### config.mk
export PLATFORM = asap7
export DESIGN_NAME = player_motion_sched
export DESIGN_NICKNAME = d
export VERILOG_FILES = /design/src/rtl/motion_pkg.sv /design/src/rtl/cmd_slot.sv /design/src/rtl/player_motion_sched.sv
export SDC_FILE = /design/constraint.sdc
export NUM_CORES = 1
export LEC_CHECK = 0
export ABC_AREA = 1
export CORE_AREA = 1 1 10.2 10.4
export CORNER = BC
export DETAILED_ROUTE_END_ITERATION = 6
export DIE_AREA = 0 0 11.2 11.4
export DONT_BUFFER_PORTS = 1
export PLACE_DENSITY_LB_ADDON = 0.15
export SYNTH_ARGS = -nofsm -noshare
export SYNTH_HDL_FRONTEND = slang
export SYNTH_HIERARCHICAL = 1
export SYNTH_MINIMUM_KEEP_SIZE = 0
export SYNTH_SLANG_ARGS = --single-unit
export TNS_END_PERCENT = 10
### constraint.sdc
# times in ps, capacitances in fF
create_clock -name clk -period 600 [get_ports clk]
set_clock_uncertainty 5 [all_clocks]
set_input_delay 120 -clock clk [delete_from_list [all_inputs] [get_ports clk]]
set_output_delay 120 -clock clk [all_outputs]
set_load 1 [all_outputs]
### src/rtl/motion_pkg.sv
// Shared types and constants for the runner motion sequencer.
// Enumerator names carry prefixes because the three enums share one scope.
package motion_pkg;

  typedef enum logic [1:0] {
    VS_IDLE,
    VS_RISE,
    VS_FALL,
    VS_SLIDE
  } vstate_t;

  typedef enum logic [1:0] {
    VC_NONE,
    VC_JUMP,
    VC_SLIDE
  } vcmd_t;

  typedef enum logic [1:0] {
    LC_NONE,
    LC_LEFT,
    LC_RIGHT
  } lcmd_t;

  localparam logic [1:0] LANE_L = 2'd0;
  localparam logic [1:0] LANE_C = 2'd1;
  localparam logic [1:0] LANE_R = 2'd2;

  // A vertical command may wait in the slot only in these state/command
  // pairings; anything else is dropped (no double jump, no stacked slides).
  function automatic logic vcmd_legal(input vstate_t st, input vcmd_t c);
    logic ok;
    case (st)
      VS_IDLE:  ok = 1'b1;
      VS_RISE:  ok = 1'b0;
      VS_FALL:  ok = (c == VC_SLIDE);
      VS_SLIDE: ok = (c == VC_JUMP);
      default:  ok = 1'b0;
    endcase
    return ok;
  endfunction

endpackage

### src/rtl/cmd_slot.sv
// One-deep command register: a write overwrites the held entry and beats a
// simultaneous clear, so a pulse coinciding with a consuming tick survives.
module cmd_slot #(
  parameter int W = 2
) (
  input  logic         clk,
  input  logic         rst_n,
  input  logic         wr,
  input  logic [W-1:0] wr_cmd,
  input  logic         clr,
  output logic [W-1:0] cmd
);

  always_ff @(posedge clk or negedge rst_n) begin
    if (!rst_n) begin
      cmd <= '0;
    end else if (wr) begin
      cmd <= wr_cmd;
    end else if (clr) begin
      cmd <= '0;
    end
  end

endmodule

### src/rtl/player_motion_sched.sv
// Frame-rate sequencer for the runner: jump arc, slide timer and lane
// position, all advanced on frame_tick from one-deep buffered commands.
module player_motion_sched
  import motion_pkg::*;
#(
  parameter int WIDTH       = 12,
  parameter int GROUND_Y    = 400,
  parameter int APEX_Y      = 300,
  parameter int RISE_STEP   = 25,
  parameter int FALL_STEP   = 40,
  parameter int SLIDE_TICKS = 6
) (
  input  logic             clk,
  input  logic             rst_n,
  input  logic             frame_tick,
  input  logic             btn_jump,
  input  logic             btn_slide,
  input  logic             btn_left,
  input  logic             btn_right,
  output logic [WIDTH-1:0] y_pos,
  output logic [1:0]       lane,
  output logic             airborne,
  output logic             crouch,
  output logic             landed,
  output logic             busy
);

  localparam int CNT_W = (SLIDE_TICKS > 2) ? $clog2(SLIDE_TICKS) : 1;
  localparam logic [CNT_W-1:0] CNT_LOAD = CNT_W'(SLIDE_TICKS - 1);

  localparam logic [WIDTH-1:0] GROUND_W = WIDTH'(GROUND_Y);
  localparam logic [WIDTH-1:0] APEX_W   = WIDTH'(APEX_Y);
  localparam logic [WIDTH-1:0] JUMP0_W  = WIDTH'(GROUND_Y - RISE_STEP);

  // One guard bit so a step past zero cannot wrap into a large positive y.
  localparam logic signed [WIDTH:0] RISE_S = (WIDTH+1)'(RISE_STEP);
  localparam logic signed [WIDTH:0] APEX_S = (WIDTH+1)'(APEX_Y);
  localparam logic [WIDTH:0]        FALL_E   = (WIDTH+1)'(FALL_STEP);
  localparam logic [WIDTH:0]        GROUND_E = (WIDTH+1)'(GROUND_Y);

  function automatic logic signed [WIDTH:0] rise_ny(input logic [WIDTH-1:0] y);
    return $signed({1'b0, y}) - RISE_S;
  endfunction

  function automatic logic [WIDTH:0] fall_ny(input logic [WIDTH-1:0] y);
    return {1'b0, y} + FALL_E;
  endfunction

  vstate_t          state;
  logic [CNT_W-1:0] slide_cnt;

  logic [1:0] vslot_q;
  logic [1:0] lslot_q;
  vcmd_t      vslot;
  lcmd_t      lslot;

  logic  v_btn;
  logic  v_wr;
  logic  v_clr;
  vcmd_t v_new;
  logic  l_wr;
  lcmd_t l_new;

  logic signed [WIDTH:0] rn;
  logic [WIDTH:0]        fn;

  assign vslot = vcmd_t'(vslot_q);
  assign lslot = lcmd_t'(lslot_q);

  assign v_btn = btn_jump | btn_slide;
  assign v_new = btn_jump ? VC_JUMP : VC_SLIDE;
  assign v_wr  = v_btn && vcmd_legal(state, v_new);
  // Illegal arrivals wipe the slot; a tick clears whatever IDLE consumes or
  // whatever the new context no longer allows to wait.
  assign v_clr = (v_btn && !v_wr) ||
                 (frame_tick && ((state == VS_IDLE) || !vcmd_legal(state, vslot)));

  assign l_wr  = btn_left ^ btn_right;
  assign l_new = btn_left ? LC_LEFT : LC_RIGHT;

  assign rn = rise_ny(y_pos);
  assign fn = fall_ny(y_pos);

  cmd_slot #(.W(2)) u_vslot (
    .clk    (clk),
    .rst_n  (rst_n),
    .wr     (v_wr),
    .wr_cmd (v_new),
    .clr    (v_clr),
    .cmd    (vslot_q)
  );

  cmd_slot #(.W(2)) u_lslot (
    .clk    (clk),
    .rst_n  (rst_n),
    .wr     (l_wr),
    .wr_cmd (l_new),
    .clr    (frame_tick),
    .cmd    (lslot_q)
  );

  always_ff @(posedge clk or negedge rst_n) begin
    if (!rst_n) begin
      state     <= VS_IDLE;
      slide_cnt <= '0;
      y_pos     <= GROUND_W;
      lane      <= LANE_C;
      landed    <= 1'b0;
    end else begin
      landed <= 1'b0;
      if (frame_tick) begin
        case (state)
          VS_IDLE: begin
            if (vslot == VC_JUMP) begin
              state <= VS_RISE;
              y_pos <= JUMP0_W;
            end else if (vslot == VC_SLIDE) begin
              state     <= VS_SLIDE;
              slide_cnt <= CNT_LOAD;
            end
          end
          VS_RISE: begin
            if (rn <= APEX_S) begin
              y_pos <= APEX_W;
              state <= VS_FALL;
            end else begin
              y_pos <= rn[WIDTH-1:0];
            end
          end
          VS_FALL: begin
            if (fn >= GROUND_E) begin
              y_pos  <= GROUND_W;
              state  <= VS_IDLE;
              landed <= 1'b1;
            end else begin
              y_pos <= fn[WIDTH-1:0];
            end
          end
          VS_SLIDE: begin
            if (slide_cnt == '0) begin
              state <= VS_IDLE;
            end else begin
              slide_cnt <= slide_cnt - 1'b1;
            end
          end
          default: state <= VS_IDLE;
        endcase

        // Lane moves are independent of the vertical state; edge moves drop.
        case (lslot)
          LC_LEFT:  if (lane != LANE_L) lane <= lane - 2'd1;
          LC_RIGHT: if (lane != LANE_R) lane <= lane + 2'd1;
          default:  lane <= lane;
        endcase
      end
    end
  end

  assign airborne = (state == VS_RISE) || (state == VS_FALL);
  assign crouch   = (state == VS_SLIDE);
  assign busy     = (state != VS_IDLE);

endmodule

==> summary.txt, run 1 <==
Global routing
  • GRT Total Usage: a little over 5%
  • First-pass GRT wire length: approximately 840 µm
  • Vias in the first global route: 1,738
  • Largest net degree at the start of global routing: 25
  • Total congestion overflow: 0

Die
  • I/O Pins: 25
  • Initial Utilization: 34.0%
  • DIE AREA: 128 µm²
  • Die Ht: 11.4 µm
  • Die span in x: 11.2 µm
  • Num rows: 34
  • Core area: around 84 µm²

Timing
  • Max-slew headroom: 76.2%
  • Final hold slack: 33.6 ps
  • Setup_tns: 0 ps
  • Slew Limit Fails: 0
  • Tcrit/Tclk final: 52.5%
  • Hold Fails Final Rpt: 0
  • Worst slew pin tran: 76.1 ps
  • Final setup fails: 0
  • Fmax achieved: 3.18 GHz
  • Worst Setup Slack, final: 285 ps
  • Setup repair after global routing missed its margin: false
  • Final min period: about 310 ps

Drt
  • Final ANT Viol Nets: 0
  • DRT Pass-1 Iters: 3
  • Drt wl/cell: 1.62 µm
  • Via density: 5.80
  • Final wirelength: between 500 and 600 µm
  • Via Count: 1,828
  • Initial DRC count: 14
  • # DRC: 0

Critical path
  • WP data arrival: 190 ps
  • CP required: 475 ps
  • CP Class: flop to primary output
  • Startpoint types: flop
  • Maximum fanout along the worst path: 6
  • Element type at the critical path end: primary output

Clocking
  • Worst-path clk slew: a little over 30 ps
  • Worst-Skew Late Latency: 37 ps
  • Clk root buf: BUFx2
  • Num CTS Buffers: 3
  • CTS tree: done
  • CTS sink cnt: 24
  • H-tree levels: 1
  • Post-CTS Setup Bufs: 0
  • CTS Buffer Depth: 2
  • # resized after CTS: 0
  • CTS Hold Buffers Added: 0

Synth
  • Top_reg_cell synth: DFFASRHQNx1
  • Sequential area share after synthesis: 32.0%
  • Seq cells post-synth: 24
  • Adder-cell share of the synthesized area: 0%
  • XOR/XNOR Fraction of Synth Area: around 7.4%
  • Synth Warn #: 34
  • Compound-Gate Fraction of Synth Area: 22.1%
  • Avg Inst Size Synth: 0.126 µm²
  • Async SR Flop Fraction: 100%
  • Largest cells by area after synthesis: DFFASRHQNx1, NAND2x1, OAI21x1, NOR2x1, XOR2x2
  • Simple-gate share of the synthesized area: 29.6%
  • Most frequent cell after synthesis: INVx1
  • Top cell type's share of synthesized area: a little under a third
  • Synth unique cells: 33
  • Mapped Cells: 226
  • Largest family of logic cells by synthesized area: simple AND/OR/NAND/NOR gates
  • Leading area contributor after synthesis: DFFASRHQNx1
  • Commonest cells in the netlist: INVx1, NAND2x1, DFFASRHQNx1
  • Post-Syn Area: 28.5 µm²

Place
  • Worst slack at placement: 306 ps
  • HPWL Detailed: about 410 µm
  • GPL Wtd Cong: 0.534
  • IO Port Bufs: 0
  • DP Area: a little over 30 µm²

Power
  • Comb pwr share: around two thirds
  • LEAKAGE: 16.0 nW
  • Peak VDD IR: 2.42 mV
  • Clk pwr share: 7.2%
  • Flop pwr share: around a quarter
  • Sw Share: 51.4%
  • Internal: 0.000228 W
  • Psw: about 0.00024 W
  • Power per cell area: 15,000 mW/mm²

Cells and area
  • Nets: 255
  • Share of layout cells above drive strength 1: about 20%
  • Area Growth Syn to Fin: 10.1%
  • Design Area, Final: 31.4 µm²
  • Antenna cells: 0

Flow run
  • Max-Cap Viols: 0

Status
  • Status: finished, final reports clean

Min path
  • Worst Hold Class: flop to flop
[cells by family after synthesis]
logic type             after synthesis
AND/OR/NAND/NOR                     85
AO/OA/AOI/OAI                       55
buffers and inverters               46
flip-flops                          24
XOR/XNOR                            13
other                                3
[power by group through the flow]
stage          sequential [W]  combinational, W   clock, W
6_report             0.000124          0.000312  0.0000338
4_1_cts              0.000124          0.000316  0.0000346
3_3_place_gp         0.000126          0.000316          0
5_1_grt              0.000127          0.000329  0.0000361
2_1_floorplan        0.000115          0.000304          0
3_5_place_dp         0.000126          0.000314          0
[final timing paths]
kind	from	end	slack (ps)	cells past startpoint
min in group asynchronous	rst_n	y_pos[11]$_DFFE_PN0P_	55	0
hold / removal	u_vslot/cmd[1]$_DFFE_PN0P_	u_vslot/cmd[1]$_DFFE_PN0P_	34	1
hold reg to reg	u_vslot/cmd[1]$_DFFE_PN0P_	u_vslot/cmd[1]$_DFFE_PN0P_	34	1
setup reg to reg	y_pos[3]$_DFFE_PN0P_	state[0]$_DFFE_PN0P_	303	11
setup / recovery	state[1]$_DFFE_PN0P_	airborne	285	4
max in group asynchronous	rst_n	lane[0]$_DFFE_PN1P_	513	0
[critical path, stage by stage (launching register included)]
cell         delay, ps
DFFASRHQNx1         58
INVx1               27
NAND2x1             28
INVx1               21
NOR2x1              19
[sequential cells by signal (all words and copies together) (netlist names)]
register / count
y_pos: 12
slide_cnt: 3
lane: 2
state: 2
u_lslot/cmd: 2
u_vslot/cmd: 2
landed: 1
[metrics by stage]
step	cells	total power [W]	utilization (%)
floorplan	247	0.000419	-
global placement	311	0.000442	37.0
detailed placement	311	0.000440	37.0
CTS	315	0.000475	37.4
global route	315	0.000492	37.4
finish	315	0.000469	37.4
[layout by cell type (no fill, tap or decap), types with 2 or more instances in the layout]
master / n
OAI21x1: 19
AOI21x1: 9
BUFx2: 3
XNOR2x2: 2
AO21x1: 10
AND3x1: 6
INVx2: 2
OA211x2: 2
NAND3x1: 6
INVx3: 2
OAI22x1: 2
XOR2x2: 10
TIEHIx1: 24
NOR2x1: 23
DFFASRHQNx1: 24
NAND2x2: 8
NAND2x1: 28
AND2x2: 9
INVx1: 36
OA21x2: 6
INVx4: 2
AOI22x1: 3
OR2x2: 2
[per-layer routing]
metal	vias up	share of wire [%]	global-route usage, %	routed length, µm
M6	0	0	0	0
M4	15	7.1	1.52	36
M7	-	0	0	0
M3	62	46	9.24	234
M1	729	-	-	-
M5	0	3.5	1.59	18
M2	1022	43	12.3	219
[final cells by class]
type	count	area, µm²
fill	443	52.4
multi-input combinational	153	16.8
sequential	24	9.10
inverter	42	2.01
tap	68	1.98
tie	24	1.05
clock buffer	4	0.394
No activity file was read; power rests on OpenSTA's default activity.
==> inputs of run 2 (changes only) <==
==> constraint.sdc (replaced) <==
# times in ps, capacitances in fF
create_clock -name clk -period 300 [get_ports clk]
set_clock_uncertainty 5 [all_clocks]
set_input_delay 60 -clock clk [delete_from_list [all_inputs] [get_ports clk]]
set_output_delay 60 -clock clk [all_outputs]
set_load 1 [all_outputs]
==> run 2 against run 1 <==
Critical path depth is 7 higher. Via count up 1.6%. Cell count increased by 0.32%. Wire length decreased by 0.20%. Sequential share of layout area about the same. Combinational power rose by 100%. Non-clock buffer count up 2. Largest power group unchanged.
==> summary.txt, run 2 (synthesized netlist as in run 1, its figures left out) <==
Drt
  • Drt wl/cell: 1.61 µm
  • Via Count: between 1,500 and 2,000
  • DRT Pass-1 Iters: 4
  • Final wirelength: 508 µm
  • Final ANT Viol Nets: 0
  • # DRC: 0
  • Initial DRC count: 16
  • Via density: 5.88

Place
  • GPL Wtd Cong: 0.528
  • IO Port Bufs: 0
  • DP Area: 31.1 µm²
  • Worst slack at placement: 38.9 ps
  • HPWL Detailed: between 400 and 500 µm

Timing
  • Final setup fails: 0
  • Hold Fails Final Rpt: 0
  • Max-slew headroom: 73.2%
  • Worst Setup Slack, final: ~36 ps
  • Fmax achieved: around 3.8 GHz
  • Worst slew pin tran: around 86 ps
  • Setup repair after global routing missed its margin: false
  • Final min period: 264 ps
  • Tcrit/Tclk final: between 80 and 90%
  • Slew Limit Fails: 0
  • Setup_tns: 0 ps

Critical path
  • CP required: 321 ps
  • CP Class: flop to flop
  • Reg-to-Reg End: state[0]$_DFFE_PN0P_
  • Startpoint types: flop
  • Maximum fanout along the worst path: 6
  • Reg2reg start: y_pos[3]$_DFFE_PN0P_
  • Slack of the worst reg-to-reg path: ~36 ps
  • R2R depth: 11
  • WP data arrival: 285 ps
  • Element type at the critical path end: flop

Clocking
  • Clk root buf: BUFx2
  • # resized after CTS: 0
  • CTS tree: done
  • CTS sink cnt: 24
  • Post-CTS Setup Bufs: 0
  • CTS Buffer Depth: 2
  • Num CTS Buffers: 3
  • Worst-Skew Late Latency: 37 ps
  • H-tree levels: 1
  • Worst-path clk slew: 31 ps
  • CTS Hold Buffers Added: 1

Die
  • Die Ht: 11.4 µm
  • DIE AREA: 128 µm²
  • Die span in x: between 10 and 15 µm
  • Num rows: 34
  • I/O Pins: 25
  • Initial Utilization: 34.0%
  • Core area: 83.8 µm²

Cells and area
  • Largest reg by FF count: y_pos
  • Share of layout cells above drive strength 1: 20.2%
  • Max reg flops: 12
  • Nets: approximately 260
  • Design Area, Final: 31.3 µm²
  • Area Growth Syn to Fin: 10.1%
  • Most common cell after layout, fill and taps aside: INVx1
  • Most frequent cells in the layout: INVx1, NAND2x1, DFFASRHQNx1, TIEHIx1, NOR2x1
  • Antenna cells: 0
  • Largest registers: y_pos: 12 flops, slide_cnt: 3 flops

Min path
  • Worst Hold Class: input pin to flop
  • HP Start: btn_left
  • WHS Path Cells: 2
  • Worst Hold End: u_lslot/cmd[0]$_DFFE_PN0P_

Global routing
  • Total congestion overflow: 0
  • GRT Total Usage: under 10%
  • First-pass GRT wire length: 844 µm
  • Largest net degree at the start of global routing: 25
  • Vias in the first global route: 1,774

Power
  • Peak VDD IR: 5.57 mV
  • Power per cell area: 29,800 mW/mm²
  • LEAKAGE: 16.0 nW

Status
  • Status: finished, final reports clean

Flow run
  • Max-Cap Viols: 0
[run 2: through the flow]
stage	hold WS [ps]	cells	total power (W)	utilization [%]
4_1_cts	14.1	316	0.000944	37.4
2_1_floorplan	29.2	247	0.000838	-
5_1_grt	12.5	316	0.000980	37.4
3_5_place_dp	33.4	312	0.000890	37.1
3_3_place_gp	33.2	312	0.000895	37.1
6_report	14.8	316	0.000935	37.4
[run 2: critical path: stages, from the launching register on]
cell and delay [ps]:
DFFASRHQNx1 63, OAI21x1 29, OAI21x1 28, NAND2x2 22, NOR2x1 11, NAND2x1 15, AOI21x1 10, AOI21x1 15
NAND2x2 18, NAND2x2 17, NAND2x2 9, NAND2x2 7
[run 2: report_power, final]
group	internal (W)	total, W	switching, W	leakage [nW]
combinational	0.000255	0.000637	0.000382	13.1
sequential	0.000179	0.000247	0.0000682	2.76
clock	0.0000138	0.0000507	0.0000369	0.130
[run 2: metal layers]
| metal | part of all wire [%] | wire length, µm | track usage (%) |
|---|---|---|---|
| M7 | 0 | 0 | 0 |
| M6 | 0 | 0 | 0 |
| M5 | 3.3 | 17 | 1.59 |
| M4 | 7.7 | 39 | 1.59 |
| M3 | 48 | 245 | 9.76 |
| M2 | 40 | 204 | 11.7 |
[run 2: final cells by class]
| type | instances | area [µm²] |
|---|---|---|
| Timing Repair Buffer | 2 | 0.160 |
| Inverter | 42 | 2.01 |
| Tap cell | 68 | 1.98 |
| Multi-Input combinational cell | 153 | 16.8 |
| Clock buffer | 3 | 0.219 |
| Fill cell | 417 | 52.4 |
| Sequential cell | 24 | 9.10 |
| Tie cell | 24 | 1.05 |
[run 2: how the worst max path moves through the flow]
stage	from	to
floorplan	y_pos[1]$_DFFE_PN0P_	state[0]$_DFFE_PN0P_
global placement	y_pos[3]$_DFFE_PN0P_	y_pos[0]$_DFFE_PN0P_
detailed placement	y_pos[3]$_DFFE_PN0P_	state[0]$_DFFE_PN0P_
CTS	y_pos[3]$_DFFE_PN0P_	state[0]$_DFFE_PN0P_
global route	y_pos[3]$_DFFE_PN0P_	state[0]$_DFFE_PN0P_
finish	y_pos[3]$_DFFE_PN0P_	state[0]$_DFFE_PN0P_
==> inputs of run 3 (changes only) <==
--- a/config.mk
+++ b/config.mk
@@ -11,6 +11,7 @@
 export DETAILED_ROUTE_END_ITERATION = 6
 export DIE_AREA = 0 0 11.2 11.4
 export DONT_BUFFER_PORTS = 1
+export GPL_TIMING_DRIVEN = 0
 export PLACE_DENSITY_LB_ADDON = 0.15
 export SYNTH_ARGS = -nofsm -noshare
 export SYNTH_HDL_FRONTEND = slang
==> constraint.sdc (replaced) <==
# times in ps, capacitances in fF
create_clock -name clk -period 260 [get_ports clk]
set_clock_uncertainty 5 [all_clocks]
set_input_delay 52 -clock clk [delete_from_list [all_inputs] [get_ports clk]]
set_output_delay 52 -clock clk [all_outputs]
set_load 1 [all_outputs]
==> run 3 against run 2 <==
Wire length grew 3.0%. Maximum frequency grew 4.0%. Clock power grew 15%. Critical path depth grew 1. Cell count grew 4.1%. Critical endpoint unchanged.
==> summary.txt, run 3 (synthesized netlist as in run 1, its figures left out) <==
Power
  • Clk pwr share: approximately 5.1%
  • Peak VDD IR: 6.40 mV
  • Psw: between 0.0005 and 0.0006 W
  • Sw Share: about half
  • Power per cell area: 35,100 mW/mm²
  • Flop pwr share: 22.8%
  • Comb pwr share: just over 70%
  • Internal: 0.000567 W
  • LEAKAGE: 17.3 nW

Cells and area
  • Max reg flops: 12
  • Largest reg by FF count: y_pos
  • Nets: 270
  • Util after Layout: 39.0%
  • Antenna cells: 0
  • Share of layout cells above drive strength 1: about 25%
  • Most frequent cells in the layout: INVx1, NAND2x1, DFFASRHQNx1, TIEHIx1, NOR2x1
  • Most common cell after layout, fill and taps aside: INVx1
  • Area Growth Syn to Fin: 14.7%
  • Post-route insts no fill: around 330
  • Largest registers: y_pos: 12 flops, slide_cnt: 3 flops

Place
  • IO Port Bufs: 0
  • Worst slack at placement: -23.8 ps
  • HPWL Detailed: around 400 µm
  • Post-Place Cells: approximately 320
  • GPL Wtd Cong: a little over 0.5

Min path
  • Worst Hold Class: input pin to flop

Drt
  • Final wirelength: 523 µm
  • M3 WL: 257 µm
  • DRT Pass-1 Iters: 2
  • # DRC: 0
  • Initial DRC count: 42
  • Drt wl/cell: roughly 1.6 µm
  • Via density: 5.70
  • Wl on M2: between 200 and 250 µm
  • Final ANT Viol Nets: 0
  • M4 wire length: 43 µm
  • Via Count: 1,874

Timing
  • Final hold slack: 7.72 ps
  • Slew Limit Fails: 0
  • Worst Setup Slack, final: 5.92 ps
  • Setup repair after global routing missed its margin: true
  • Hold Fails Final Rpt: 0
  • Final min period: 254 ps
  • Fmax achieved: 3.94 GHz
  • Final setup fails: 0
  • Max-slew headroom: 72.3%
  • Worst slew pin tran: 88.6 ps
  • Tcrit/Tclk final: a little over nine tenths

Global routing
  • Largest net degree at the start of global routing: 25
  • First-pass GRT wire length: 847 µm
  • Total congestion overflow: 0
  • GRT Total Usage: 5.19%
  • Vias in the first global route: 1,728

Clocking
  • CTS tree: done
  • Clk root buf: BUFx2
  • Worst-path clk slew: roughly 30 ps
  • CTS sink cnt: 24
  • Worst-Skew Late Latency: 36 ps
  • CTS Buffer Depth: 2
  • H-tree levels: 1
  • Num CTS Buffers: 3

Critical path
  • CP required: 281 ps
  • WP data arrival: between 200 and 300 ps
  • Reg-to-Reg End: state[0]$_DFFE_PN0P_
  • Reg2reg start: y_pos[3]$_DFFE_PN0P_
  • R2R depth: 12
  • Critical Path Sink: state[0]$_DFFE_PN0P_
  • Startpoint types: flop
  • Crit. Startpoint: y_pos[3]$_DFFE_PN0P_
  • Slack of the worst reg-to-reg path: 6 ps
  • Maximum fanout along the worst path: 5
  • Element type at the critical path end: flop
  • CP Class: flop to flop

Flow run
  • Max-Cap Viols: 0

Die
  • Core area: 83.8 µm²
  • Die span in x: 11.2 µm
  • DIE AREA: 128 µm²
  • Num rows: 34
  • Die Ht: around 11 µm
  • I/O Pins: 25
  • Initial Utilization: 34.0%

Status
  • Status: finished, final reports clean
run 3: cell count changes in the layout (fill, tap and decap cells not counted), sizes merged:
cell / previous run / this run
BUF: 5 / 18
run 3: how the worst min path moves through the flow:
| stage | start | end | slack [ps] | cells past startpoint |
|---|---|---|---|---|
| after CTS | btn_left | u_lslot/cmd[0]$_DFFE_PN0P_ | 6 | 2 |
| final | btn_left | u_lslot/cmd[0]$_DFFE_PN0P_ | 8 | 2 |
| after detailed placement | rst_n | y_pos[4]$_DFFE_PN1P_ | 30 | 0 |
| after global placement | rst_n | y_pos[4]$_DFFE_PN1P_ | 30 | 0 |
| after floorplan | rst_n | lane[0]$_DFFE_PN1P_ | 21 | 0 |
| after global routing | btn_left | u_lslot/cmd[0]$_DFFE_PN0P_ | 6 | 2 |
run 3: layout make-up:
class | count | area [µm²]
fillers | 466 | 51.1
plain buffers | 4 | 0.408
repair buffers | 11 | 1.01
inverters | 42 | 2.03
tie cells | 24 | 1.05
multi-input cells | 153 | 16.9
clock buffers | 3 | 0.219
flip-flops and latches | 24 | 9.10
well taps | 68 | 1.98
run 3: per-layer routing:
metal  vias to the layer above  part of all wire, %  track usage [%]
M1                         758                    -                -
M2                        1029                   39             11.7
M3                          69                   49             10.0
M4                          18                  8.2             1.97
M5                           0                  3.3             1.62
M6                           0                    0                0
M7                           -                    0                0
run 3: timing repair:
action	CTS	global route
hold endpoints to repair	24	0
hold buffers	1	0
pin swaps	1	4
cloned	0	0
resized for setup	0	4
setup buffers	1	9
endpoints found under the setup margin	7	7
run 3: power groups by stage:
stage | Combinational [W] | Sequential, W | Clock, W
after floorplan | 0.000702 | 0.000265 | 0
after global placement | 0.000765 | 0.000272 | 0
after detailed placement | 0.000764 | 0.000272 | 0
after CTS | 0.000781 | 0.000268 | 0.0000616
after global routing | 0.000871 | 0.000266 | 0.0000645
final | 0.000825 | 0.000262 | 0.0000584
run 3: metrics by stage:
| stage | area, µm² | TNS, ps | total power [W] |
|---|---|---|---|
| 2_1_floorplan | 29.4 | -1.06 | 0.000966 |
| 3_3_place_gp | 31.4 | -80.7 | 0.00104 |
| 3_5_place_dp | 31.4 | -66.2 | 0.00104 |
| 4_1_cts | 31.8 | 0 | 0.00111 |
| 5_1_grt | 32.7 | -6.62 | 0.00120 |
| 6_report | 32.7 | 0 | 0.00115 |
run 3: critical path: stages, from the launching register on:
cell and delay [ps]:
DFFASRHQNx1 47, BUFx6f 17, OAI21x1 18, OAI21x1 26, NAND2x2 22, NOR2x1 11, NAND2x1 16, AOI21x1 10
AOI21x1 18, NAND2x2 15, NAND2x2 19, NAND2x2 9, NAND2x2 7
